## config.mk

```make
export PLATFORM = ihp-sg13g2
export DESIGN_NAME = note_player_flat
export DESIGN_NICKNAME = d
export VERILOG_FILES = /design/src/rtl/note_player_if.sv /design/src/rtl/note_player.sv /design/src/flat_wrapper.sv
export SDC_FILE = /design/constraint.sdc
export NUM_CORES = 1
export LEC_CHECK = 0
export BUFFER_PORTS_ARGS = -buffer_cell sg13g2_buf_2
export CAP_MARGIN = 20
export CORE_UTILIZATION = 55
export CTS_BUF_LIST = sg13g2_buf_4 sg13g2_buf_8
export DETAILED_ROUTE_END_ITERATION = 8
export PLACE_DENSITY = 0.76
export SLEW_MARGIN = 40
export SYNTH_ARGS = -nofsm -noshare
export SYNTH_HDL_FRONTEND = slang
export SYNTH_SLANG_ARGS = --single-unit
export TNS_END_PERCENT = 5
```

## constraint.sdc

```tcl
create_clock -name i_clk -period 4 [get_ports i_clk]
set_input_delay 1.2 -clock i_clk [delete_from_list [all_inputs] [get_ports i_clk]]
set_output_delay 1.2 -clock i_clk [all_outputs]
set_load 0.005 [all_outputs]
```

## src/rtl/note_player_if.sv

```systemverilog
// Note request/response bundle between the note player and the pattern sequencer.
// The player pulses o_note_stb; the sequencer answers with the note fields and i_note_valid.
interface note_player_if;
  logic       o_note_stb;
  logic       i_note_valid;
  logic [5:0] i_note;
  logic [4:0] i_note_len;
  logic [3:0] i_instrument;

  // Player side: issues the request, receives the note.
  modport master (
    output o_note_stb,
    input  i_note_valid,
    input  i_note,
    input  i_note_len,
    input  i_instrument
  );

  // Sequencer side: sees the request, returns the note.
  modport slave (
    input  o_note_stb,
    output i_note_valid,
    output i_note,
    output i_note_len,
    output i_instrument
  );
endinterface

```

## src/rtl/note_player.sv

```systemverilog
// Note player: owns song tempo, fetches notes from the sequencer, holds each for
// its encoded duration in tempo ticks, and drives gate/phase increment/instrument
// to the envelope and oscillator stage.
module note_player #(
  parameter int TICK_DIV = 200000,
  parameter int TICK_W   = 18
) (
  input  logic                i_clk,
  input  logic                i_rst,
  input  logic                i_enable,
  note_player_if.master       seq,
  output logic                o_tick,
  output logic                o_gate,
  output logic [15:0]         o_phase_inc,
  output logic [3:0]          o_instrument,
  output logic                o_playing
);

  localparam logic [TICK_W-1:0] TICK_LAST = TICK_W'(TICK_DIV - 1);

  typedef enum logic [1:0] {
    IDLE      = 2'd0,
    REQUEST   = 2'd1,
    WAIT_NOTE = 2'd2,
    PLAY      = 2'd3
  } state_t;

  state_t            state;
  logic [TICK_W-1:0] tick_cnt;
  logic [5:0]        remaining;
  logic              tick;

  // Top-octave phase increment for each semitone (C..B).
  function automatic logic [15:0] base_of(input logic [3:0] semi);
    logic [15:0] b;
    case (semi)
      4'd0:    b = 16'd34297;
      4'd1:    b = 16'd36336;
      4'd2:    b = 16'd38497;
      4'd3:    b = 16'd40786;
      4'd4:    b = 16'd43211;
      4'd5:    b = 16'd45781;
      4'd6:    b = 16'd48503;
      4'd7:    b = 16'd51387;
      4'd8:    b = 16'd54443;
      4'd9:    b = 16'd57681;
      4'd10:   b = 16'd61111;
      default: b = 16'd64745;
    endcase
    return b;
  endfunction

  // Note code to phase increment. Octave is found by constant compares so the
  // divide-by-12 stays a single combinational level; lower octaves shift down.
  function automatic logic [15:0] phase_of(input logic [5:0] note);
    logic [5:0] n;
    logic [2:0] oct;
    logic [5:0] semi;
    if (note == 6'd0) return 16'd0;
    n = note - 6'd1;
    if (n < 6'd12)      oct = 3'd0;
    else if (n < 6'd24) oct = 3'd1;
    else if (n < 6'd36) oct = 3'd2;
    else if (n < 6'd48) oct = 3'd3;
    else if (n < 6'd60) oct = 3'd4;
    else                oct = 3'd5;
    semi = n - ({3'b000, oct} * 6'd12);
    return base_of(semi[3:0]) >> (3'd5 - oct);
  endfunction

  // Tick fires on the last count of the divider; gated so a stop kills it at once.
  assign tick   = i_enable && (tick_cnt == TICK_LAST);
  assign o_tick = tick;

  // Free-running tempo divider, held at zero while playback is stopped.
  always_ff @(posedge i_clk) begin
    if (i_rst || !i_enable) begin
      tick_cnt <= '0;
    end else if (tick_cnt == TICK_LAST) begin
      tick_cnt <= '0;
    end else begin
      tick_cnt <= tick_cnt + 1'b1;
    end
  end

  // Playback FSM with registered strobe, gate, pitch, instrument and playing flag.
  always_ff @(posedge i_clk) begin
    if (i_rst) begin
      state          <= IDLE;
      seq.o_note_stb <= 1'b0;
      o_gate         <= 1'b0;
      o_phase_inc    <= '0;
      o_instrument   <= '0;
      o_playing      <= 1'b0;
      remaining      <= '0;
    end else if (!i_enable) begin
      // Stopping silences the voice but keeps the instrument selection.
      state          <= IDLE;
      seq.o_note_stb <= 1'b0;
      o_gate         <= 1'b0;
      o_phase_inc    <= '0;
      o_playing      <= 1'b0;
    end else begin
      seq.o_note_stb <= 1'b0;
      case (state)
        IDLE: begin
          state          <= REQUEST;
          seq.o_note_stb <= 1'b1;
        end
        REQUEST: begin
          state <= WAIT_NOTE;
        end
        WAIT_NOTE: begin
          if (seq.i_note_valid) begin
            o_instrument <= seq.i_instrument;
            o_gate       <= (seq.i_note != 6'd0);
            o_phase_inc  <= phase_of(seq.i_note);
            remaining    <= {1'b0, seq.i_note_len} + 6'd1;
            o_playing    <= 1'b1;
            state        <= PLAY;
          end
        end
        PLAY: begin
          if (tick) begin
            remaining <= remaining - 6'd1;
            // Release one tick early for articulation; a one-tick note stays legato.
            if (remaining == 6'd2) o_gate <= 1'b0;
            if (remaining == 6'd1) begin
              state          <= REQUEST;
              seq.o_note_stb <= 1'b1;
              o_playing      <= 1'b0;
            end
          end
        end
        default: state <= IDLE;
      endcase
    end
  end

endmodule

```

## src/flat_wrapper.sv

```systemverilog
// flat-port wrapper written by rule: the top's interface ports become plain ports
module note_player_flat 
#(
  parameter int TICK_DIV = 200000,
  parameter int TICK_W   = 18
)
  (i_clk, i_rst, i_enable, o_tick, o_gate, o_phase_inc, o_instrument, o_playing, seq_o_note_stb, seq_i_note_valid, seq_i_note, seq_i_note_len, seq_i_instrument);
  note_player_if seq_i ();
  input  logic i_clk;
  input  logic i_rst;
  input  logic i_enable;
  output logic o_tick;
  output logic o_gate;
  output logic [15:0] o_phase_inc;
  output logic [3:0] o_instrument;
  output logic o_playing;
  output wire logic [$bits(seq_i.o_note_stb)-1:0] seq_o_note_stb;
  input wire logic [$bits(seq_i.i_note_valid)-1:0] seq_i_note_valid;
  input wire logic [$bits(seq_i.i_note)-1:0] seq_i_note;
  input wire logic [$bits(seq_i.i_note_len)-1:0] seq_i_note_len;
  input wire logic [$bits(seq_i.i_instrument)-1:0] seq_i_instrument;
  assign seq_o_note_stb = seq_i.o_note_stb;
  assign seq_i.i_note_valid = seq_i_note_valid;
  assign seq_i.i_note = seq_i_note;
  assign seq_i.i_note_len = seq_i_note_len;
  assign seq_i.i_instrument = seq_i_instrument;
  note_player #(.TICK_DIV(TICK_DIV), .TICK_W(TICK_W)) u_core (.i_clk(i_clk), .i_rst(i_rst), .i_enable(i_enable), .seq(seq_i), .o_tick(o_tick), .o_gate(o_gate), .o_phase_inc(o_phase_inc), .o_instrument(o_instrument), .o_playing(o_playing));
endmodule
```

==> results of run 1 <==
## cell usage in the layout (no fill, tap or decap), drive strengths merged, types with 3 or more instances in the layout
cell type   n
a21o        9
nor2b      18
and2        9
a22oi      10
buf        99
and4        4
o21ai      66
xnor2       9
nor3       22
nor2       65
inv        25
or2         5
nand2      57
nand4      11
a221oi     10
nor4        8
a21oi      62
nand2b     13
xor2       13
dfrbpq     49
nand3b      3
nand3      18
tiehi      49
## area by class of cell
type / instances / area (µm²)
multi-input combinational: 416 / 3901
tie: 49 / 355.6
fill: 691 / 4502
clock buffer: 9 / 130.6
clock inverter: 7 / 38.10
inverter: 18 / 97.98
sequential: 49 / 2400
timing repair buffer: 90 / 729.4
## final timing paths
kind | endpoint | cells past startpoint | slack [ns] | start
worst min-delay path | u_core.o_phase_inc[8] | 2 | 0.29 | u_core.o_phase_inc[8]
worst min register to register | u_core.o_phase_inc[8] | 2 | 0.29 | u_core.o_phase_inc[8]
worst max register to register | u_core.o_phase_inc[9] | 5 | 2.45 | u_core.state[1]
worst max-delay path | o_tick | 4 | 1.16 | i_enable
## registers in the layout, indices dropped and copies added (netlist names)
signal                 flops
u_core.o_gate              1
u_core.state               2
u_core.tick_cnt           18
u_core.seq.o_note_stb      1
u_core.o_phase_inc        16
u_core.remaining           6
u_core.o_playing           1
u_core.o_instrument        4
## Yosys cell counts (3+ instances only)
cell type,count
a21o_1,9
o21ai_1,66
xor2_1,13
buf_1,34
nand2_1,57
a22oi_1,10
nand3_1,18
nor3_1,22
a221oi_1,10
dfrbpq_1,49
inv_1,18
nor2b_1,18
buf_2,15
nand4_1,11
and2_1,9
nand2b_1,13
nor2_1,63
or2_1,5
nor4_1,6
a21oi_1,62
and4_1,4
xnor2_1,9
nand3b_1,3
## per-stage QoR
stage               util, %  setup slack, ns  hold slack, ns  cell area [µm²]  power [mW]
finish                62.96            1.157          0.2868             7653      0.9928
global route          62.96            1.117          0.3155             7653       1.034
CTS                   62.96            1.155          0.2934             7653      0.9970
detailed placement    61.58            1.158          0.2776             7484      0.8000
global placement      61.58            1.190          0.2737             7484      0.7984
floorplan                 -            1.392          0.2698             7176      0.7684
## layer usage
layer,up-vias,global-route usage (%),part of all wire (%)
Metal3,221,14.37,45
Metal5,-,0,0.028
Metal2,1882,23.60,48
Metal1,2030,-,-
Metal4,2,0.06478,6.9
## power groups by stage
| stage | Combinational, mW | Clock, mW | Sequential, mW |
|---|---|---|---|
| 2_1_floorplan | 0.0929 | 0 | 0.676 |
| 3_3_place_gp | 0.122 | 0 | 0.676 |
| 3_5_place_dp | 0.123 | 0 | 0.677 |
| 4_1_cts | 0.124 | 0.206 | 0.667 |
| 5_1_grt | 0.141 | 0.227 | 0.666 |
| 6_report | 0.128 | 0.198 | 0.667 |
## critical path: cells and delay by family
| family | cells | cell delay (ns) |
|---|---|---|
| buf+inv | 3 | 0.27 |
| simple gates | 1 | 0.18 |
## logic make-up (layout without fill, tap and decap cells)
| family | after synthesis | in the layout |
|---|---|---|
| XOR/XNOR | 22 | 22 |
| AND/OR/NAND/NOR | 235 | 235 |
| other | 1 | 49 |
| multiplexers | 2 | 2 |
| flip-flops | 49 | 49 |
| buffers and inverters | 69 | 124 |
| AO/OA/AOI/OAI | 157 | 157 |
==> results by group, run 1 <==
Final layout
  – Syn-to-layout area delta: 12.09%
  – Antenna Diode Count: 0
  – Nets: 652
  – Share of cells above drive strength 1: 8.621%
  – Non-Filler Instances: 638

Worst setup path
  – Critical Path Sink Type: output pin
  – Critical path peak fanout: 4
  – Crit Path Class: input pin to output pin
  – Data required, critical path: 2.80 ns
  – CP Cell Sequence: buf_2, inv_1, nor4_1, buf_2
  – CP max stage cell: nor4_1
  – Most frequent CP cell: buf_2
  – Critical Path Source Type: input pin
  – Max incr delay on CP: 0.18 ns
  – Worst Path Arrival: 1.64 ns

Pwr
  – Clock share of power: 19.9%
  – Internal Power: 0.7965 mW
  – Switching power: 0.1960 mW
  – Sequential share of power: 67.2%
  – Net Sw Frac: 19.74%
  – Power Density: 129.7 nW/µm²
  – Combinational cell fraction of total power: 12.9%
  – Leak: 303.4 nW
  – Max IR drop VDD: 0.002777 V

Die
  – Core footprint: 12150 µm²
  – FP Rows: 29
  – Ports: 43
  – Tap cells: 0
  – Initial core utilization: 56.17%
  – Die width: 146.4 µm
  – Die Footprint: 21440 µm²
  – Die height: 146.4 µm

CTS
  – Clock Tree Buf Depth: 2
  – CTS Buf Count: 9
  – Cts hold-fix bufs: 0
  – Postcts setup bufs: 0
  – CTS resizes: 0
  – Worst-skew pair later-pin latency: 0.23 ns
  – Clk slew on worst S/H paths: 0.05 ns
  – Clock Sinks: 49
  – Clk root buf: buf_4
  – CTS tree: done
  – # H-tree levels: 3

Placement
  – Inst Count DP: 622
  – RD Place Congestion: 0.4879
  – Hpwl dp: 11340 µm
  – IO Port Bufs: 42

Logic synthesis
  – Syn. warnings: 1
  – Complex-gate fraction of the synthesized area: 22.40%
  – Area contributors post-synth: dfrbpq_1 35%, o21ai_1 8.8%, a21oi_1 8.2%
  – Main flop type after synthesis: dfrbpq_1
  – Yosys cell types: 31
  – Mux share of post-synthesis cell area: 0.5315%
  – Simple-gate portion of the synthesized area: 29.53%
  – XOR/XNOR Fraction of Synth Area: 4.677%
  – Area leader, netlist: dfrbpq_1
  – Largest family of logic cells by synthesized area: simple AND/OR/NAND/NOR gates
  – Mapped Area: 6828 µm²
  – Mean Syn Cell Area: 12.76 µm²
  – Top-area cell type share of the netlist area: 35.16%
  – Post-synthesis cell count: 535
  – Post-synthesis sequential area ratio: 35.16%
  – Seq cells post-synth: 49

Route
  – Initial DRC count: 465
  – Routed vias: 4135
  – DR WL/cell: 22.48 µm
  – Metal3 wire length: 6406 µm
  – DRC Markers: 0
  – DR WL Metal4: 993 µm
  – TritonRoute pass-1 iters: 5
  – Routed Antenna Nets: 0
  – Metal2 wire length: 6938 µm
  – Final WL: 14340 µm
  – DR vias/cell: 6.481

GRT
  – Initial antenna violation count: 0
  – Global-route wire length before repair: 23430 µm
  – Gr ovfl total: 0
  – Largest net degree at the start of global routing: 9
  – Total Routing Usage GR: 9.228%
  – Vias in the first global route: 3898

STA
  – Post-layout minimum cycle time: 2.843 ns
  – Final hold vios: 0
  – Fmax: 0.3518 GHz
  – Setup TNS: 0 ns
  – Max-fanout violation count: 0
  – Final setup violation count: 0
  – RSZ-0062 raised after global routing: false
  – Period utilization: 71.06%
  – Max-slew headroom: 84.46%
  – Clock skew: 0.005788 ns
  – Least-Margin Pin Slew: 0.3897 ns
  – Fin. max-slew vios: 0

Outcome
  – Status: finished clean

Run
  – Max-cap violations: 0

Worst hold path
  – Hold Path Class: register to register
No activity file was read; power rests on OpenSTA's default activity.
==> run 2: changes to the inputs <==
==> constraint.sdc (replaced) <==
create_clock -name i_clk -period 2.95 [get_ports i_clk]
set_input_delay 0.885 -clock i_clk [delete_from_list [all_inputs] [get_ports i_clk]]
set_output_delay 0.885 -clock i_clk [all_outputs]
set_load 0.005 [all_outputs]
==> run 2 against run 1 <==
Compared with the run above: sequential share of layout area about the same; via count increased by 0.73%; first-iteration DRC count increased by 21%; cell area about the same; utilization increased by 0.060 points; highest routed layer unchanged.
==> results by group, run 2 (same netlist as run 1, synthesis figures left out) <==
Worst setup path
  – Data required, critical path: 2.07 ns
  – Worst Path Arrival: 1.34 ns
  – Critical Path Sink Type: output pin
  – Critical Path Source Type: input pin
  – Critical path peak fanout: 4
  – Crit Path Class: input pin to output pin

Die
  – Core footprint: 12150 µm²
  – FP Rows: 29
  – Die Footprint: 21440 µm²
  – Ports: 43
  – Die height: 146.4 µm
  – Die width: 146.4 µm
  – Initial core utilization: 56.17%
  – Tap cells: 0

Route
  – Final WL: 14730 µm
  – Routed Antenna Nets: 0
  – DR vias/cell: 6.518
  – Initial DRC count: 562
  – DRC Markers: 0
  – TritonRoute pass-1 iters: 5
  – DR WL/cell: 23.04 µm
  – Routed vias: 4165

STA
  – Max-fanout violation count: 0
  – RSZ-0062 raised after global routing: false
  – Setup TNS: 0 ns
  – Final setup violation count: 0
  – Max-slew headroom: 85.08%
  – Period utilization: 75.45%
  – Post-layout minimum cycle time: 2.226 ns
  – Fmax: 0.4493 GHz
  – Clock skew: 0.007700 ns
  – Final hold vios: 0
  – Least-Margin Pin Slew: 0.3742 ns
  – Fin. max-slew vios: 0

Worst hold path
  – Hold Path Class: register to register

Placement
  – Placed inst area: 7492 µm²
  – Hpwl dp: 11530 µm
  – Inst Count DP: 623
  – IO Port Bufs: 42
  – RD Place Congestion: 0.5222

CTS
  – Worst-skew pair later-pin latency: 0.23 ns
  – CTS resizes: 0
  – CTS Buf Count: 9
  – Clk root buf: buf_4
  – Clk slew on worst S/H paths: 0.06 ns
  – CTS tree: done
  – Clock Tree Buf Depth: 2
  – # H-tree levels: 3
  – Postcts setup bufs: 0
  – Clock Sinks: 49
  – Cts hold-fix bufs: 0

Final layout
  – Antenna Diode Count: 0
  – Share of cells above drive strength 1: 8.607%
  – Nets: 653
  – Commonest non-fill, non-tap cells in the layout: 66 x o21ai_1, 63 x nor2_1, 62 x a21oi_1
  – Largest register by flop count: u_core.tick_cnt
  – Non-Filler Instances: 639
  – Most common cell after layout, fill and taps aside: o21ai_1
  – Final instance area: 7660 µm²
  – Max FFs per register: 18
  – Syn-to-layout area delta: 12.20%
  – Registers with the most flip-flops: u_core.tick_cnt x18, u_core.o_phase_inc x16, u_core.remaining x6
  – # fillers: 671

GRT
  – Initial antenna violation count: 0
  – Largest net degree at the start of global routing: 9
  – Global-route wire length before repair: 23530 µm
  – Vias in the first global route: 3863
  – Gr ovfl total: 0
  – Total Routing Usage GR: 9.335%

Pwr
  – Power Density: 176.4 nW/µm²
  – Leak: 307.5 nW
  – Max IR drop VDD: 0.002523 V

Run
  – Max-cap violations: 0

Outcome
  – Status: finished clean
==> run 2: cell count changes in the layout (fill, tap and decap cells not counted), sizes merged <==
| cell | before | now |
|---|---|---|
| buf | 99 | 100 |
==> run 2: final cells by class <==
type | instances | area [µm²] | area share [%]
Multi-Input combinational cell | 416 | 3901 | 50.92
Sequential cell | 49 | 2400 | 31.34
Timing Repair Buffer | 91 | 736.6 | 9.616
Tie cell | 49 | 355.6 | 4.642
Clock buffer | 9 | 130.6 | 1.705
Inverter | 18 | 97.98 | 1.279
Clock inverter | 7 | 38.10 | 0.4974
==> run 2: worst max-delay path: stages <==
cell and delay, ns:
buf_2 0.07, inv_1 0.07, nor4_1 0.19, buf_2 0.13
==> run 2: worst paths after layout <==
check | startpoint | end | slack (ns) | cells after the start
max | i_enable | o_tick | 0.72 | 4
min | u_core.o_phase_inc[8] | u_core.o_phase_inc[8] | 0.29 | 2
max reg2reg | u_core.tick_cnt[0] | u_core.remaining[2] | 1.39 | 6
min reg2reg | u_core.o_phase_inc[8] | u_core.o_phase_inc[8] | 0.29 | 2
==> run 2: metrics by stage <==
step / setup WS [ns] / hold slack, ns / util (%) / power [mW]
global placement: 0.7664 / 0.2764 / 61.64 / 1.084
CTS: 0.7106 / 0.2930 / 63.02 / 1.353
finish: 0.7241 / 0.2893 / 63.02 / 1.351
global route: 0.5943 / 0.3085 / 63.02 / 1.402
detailed placement: 0.7231 / 0.2768 / 61.64 / 1.085
floorplan: 0.9723 / 0.2698 / - / 1.042
==> run 2: layer usage <==
| layer | routed length (µm) | track usage [%] |
|---|---|---|
| Metal5 | 26 | 0 |
| Metal3 | 6515 | 14.42 |
| Metal4 | 1137 | 0.4103 |
| Metal2 | 7046 | 23.69 |
==> run 2: where the power goes <==
| part | internal, mW | switching [mW] |
|---|---|---|
| clock network | 0.120 | 0.151 |
| registers | 0.901 | 0.00311 |
| logic | 0.0591 | 0.116 |
| total | 1.08 | 0.271 |
==> run 3: changes to the inputs <==
--- a/config.mk
+++ b/config.mk
@@ -10,7 +10,7 @@
 export CORE_UTILIZATION = 55
 export CTS_BUF_LIST = sg13g2_buf_4 sg13g2_buf_8
 export DETAILED_ROUTE_END_ITERATION = 8
-export PLACE_DENSITY = 0.76
+export PLACE_DENSITY = 0.79
 export SLEW_MARGIN = 40
 export SYNTH_ARGS = -nofsm -noshare
 export SYNTH_HDL_FRONTEND = slang
==> constraint.sdc (replaced) <==
create_clock -name i_clk -period 1.8 [get_ports i_clk]
set_input_delay 0.54 -clock i_clk [delete_from_list [all_inputs] [get_ports i_clk]]
set_output_delay 0.54 -clock i_clk [all_outputs]
set_load 0.005 [all_outputs]
==> run 3 against run 2 <==
Compared with the run above: critical path depth unchanged; clock power is 62% higher; utilization rose by 1.3 points; wire length grew 1.3%; critical path type is now register to output pin.
==> results by group, run 3 (same netlist as run 1, synthesis figures left out) <==
Outcome
  – Status: finished clean

Final layout
  – Syn-to-layout area delta: 14.54%
  – Registers with the most flip-flops: u_core.tick_cnt x18, u_core.o_phase_inc x16, u_core.remaining x6
  – Largest register by flop count: u_core.tick_cnt
  – # fillers: 670
  – Commonest non-fill, non-tap cells in the layout: 66 x o21ai_1, 63 x nor2_1, 62 x a21oi_1
  – Most common cell after layout, fill and taps aside: o21ai_1
  – Antenna Diode Count: 0
  – Share of cells above drive strength 1: 10.05%
  – Max FFs per register: 18
  – Nets: 671

STA
  – Least-Margin Pin Slew: 0.3733 ns
  – Final setup violation count: 0
  – Max-fanout violation count: 0
  – Fin. max-slew vios: 0
  – Max-slew headroom: 85.11%
  – Final hold vios: 0
  – Post-layout minimum cycle time: 1.687 ns
  – Setup TNS: 0 ns
  – Clock skew: 0.004900 ns
  – Fmax: 0.5928 GHz
  – Worst setup margin: 0.1131 ns
  – Period utilization: 93.72%

CTS
  – Clk root buf: buf_4
  – Clk slew on worst S/H paths: 0.05 ns
  – CTS tree: done
  – Worst-skew pair later-pin latency: 0.23 ns
  – Clock Tree Buf Depth: 2
  – Clock Sinks: 49
  – CTS Buf Count: 9
  – # H-tree levels: 3

Die
  – Die height: 146.4 µm
  – Initial core utilization: 56.17%
  – FP Rows: 29
  – Die width: 146.4 µm
  – Tap cells: 0
  – Ports: 43
  – Die Footprint: 21440 µm²
  – Core footprint: 12150 µm²

Route
  – DRC Markers: 0
  – Routed vias: 4212
  – Initial DRC count: 390
  – Routed Antenna Nets: 0
  – Final WL: 14920 µm
  – TritonRoute pass-1 iters: 5
  – DR vias/cell: 6.411
  – DR WL/cell: 22.70 µm

Pwr
  – Leak: 296.4 nW
  – Max IR drop VDD: 0.005621 V
  – Power Density: 283.6 nW/µm²

Placement
  – Pre-CTS WS: 0.08833 ns
  – IO Port Bufs: 42
  – RD Place Congestion: 0.5193
  – Hpwl dp: 11930 µm

Worst hold path
  – HP Start: u_core.o_phase_inc[8]
  – Hold Path Class: register to register
  – Hold Path Cell Cnt: 2

Worst setup path
  – Data required, critical path: 1.26 ns
  – CP Cell Sequence: and4_1, nand3_1, nor4_2, buf_2
  – Worst Path Arrival: 1.15 ns
  – R2r startpoint: u_core.tick_cnt[0]
  – Critical Path Sink Type: output pin
  – Crit Path Class: register to output pin
  – Critical Path Source Type: register
  – Worst Reg-to-Reg Cells: 7
  – Crit path from: u_core.tick_cnt[0]
  – Critical path peak fanout: 6
  – Max incr delay on CP: 0.25 ns
  – CP max stage cell: dfrbpq_1

GRT
  – Global-route wire length before repair: 24400 µm
  – Initial antenna violation count: 0
  – Largest net degree at the start of global routing: 9
  – Gr ovfl total: 0
  – Vias in the first global route: 4052
  – Total Routing Usage GR: 9.620%

Run
  – Max-cap violations: 0
==> run 3: path summary, 6_finish.rpt <==
path	to	slack, ns
worst max-delay path	o_tick	0.11
worst min-delay path	u_core.o_phase_inc[8]	0.29
worst max register to register	u_core.o_playing	0.29
worst min register to register	u_core.o_phase_inc[8]	0.29
==> run 3: through the flow <==
stage / cell area (µm²) / std cells / utilization, % / power (mW) / hold WS (ns)
3_5_place_dp: 7633 / 640 / 62.80 / 1.788 / 0.2809
3_3_place_gp: 7633 / 640 / 62.80 / 1.784 / 0.2762
4_1_cts: 7809 / 657 / 64.25 / 2.226 / 0.2955
6_report: 7820 / 657 / 64.34 / 2.218 / 0.2931
5_1_grt: 7820 / 657 / 64.34 / 2.308 / 0.3068
2_1_floorplan: 7176 / 583 / - / 1.708 / 0.2698
==> run 3: cell type report <==
class                           count  area, µm²  area share [%]
Clock buffer                        9      130.6           1.671
Clock inverter                      7      38.10          0.4872
Inverter                           18      97.98           1.253
Multi-Input combinational cell    416       3912           50.02
Sequential cell                    49       2400           30.70
Tie cell                           49      355.6           4.548
Timing Repair Buffer              109      885.4           11.32
==> run 3: critical path: cells and delay by family (launching register included) <==
kind / cells / cell delay, ns
flops: 1 / 0.25
buf+inv: 1 / 0.12
simple gates: 3 / 0.55
==> run 3: per-layer routing <==
metal   up-vias  global-route usage [%]  part of all wire, %  routed length (µm)
Metal5        -                       0                 0.28                  42
Metal4        7                  0.8853                  9.2                1368
Metal3      281                   14.44                   44                6501
Metal2     1857                   24.51                   47                7004
Metal1     2067                       -                    -                   -
==> run 3: report_power, final <==
group	switching, mW	internal (mW)
Clock	0.243	0.196
Combinational	0.193	0.104
Sequential	0.00511	1.48
Total	0.441	1.78
==> run 3: timing repair <==
action / 4_1_cts / 5_1_grt
pin swaps: 1 / 0
endpoints found under the setup margin: 1 / 1
resized for setup: 0 / 1
setup buffers: 1 / 0
hold buffers: 0 / 0
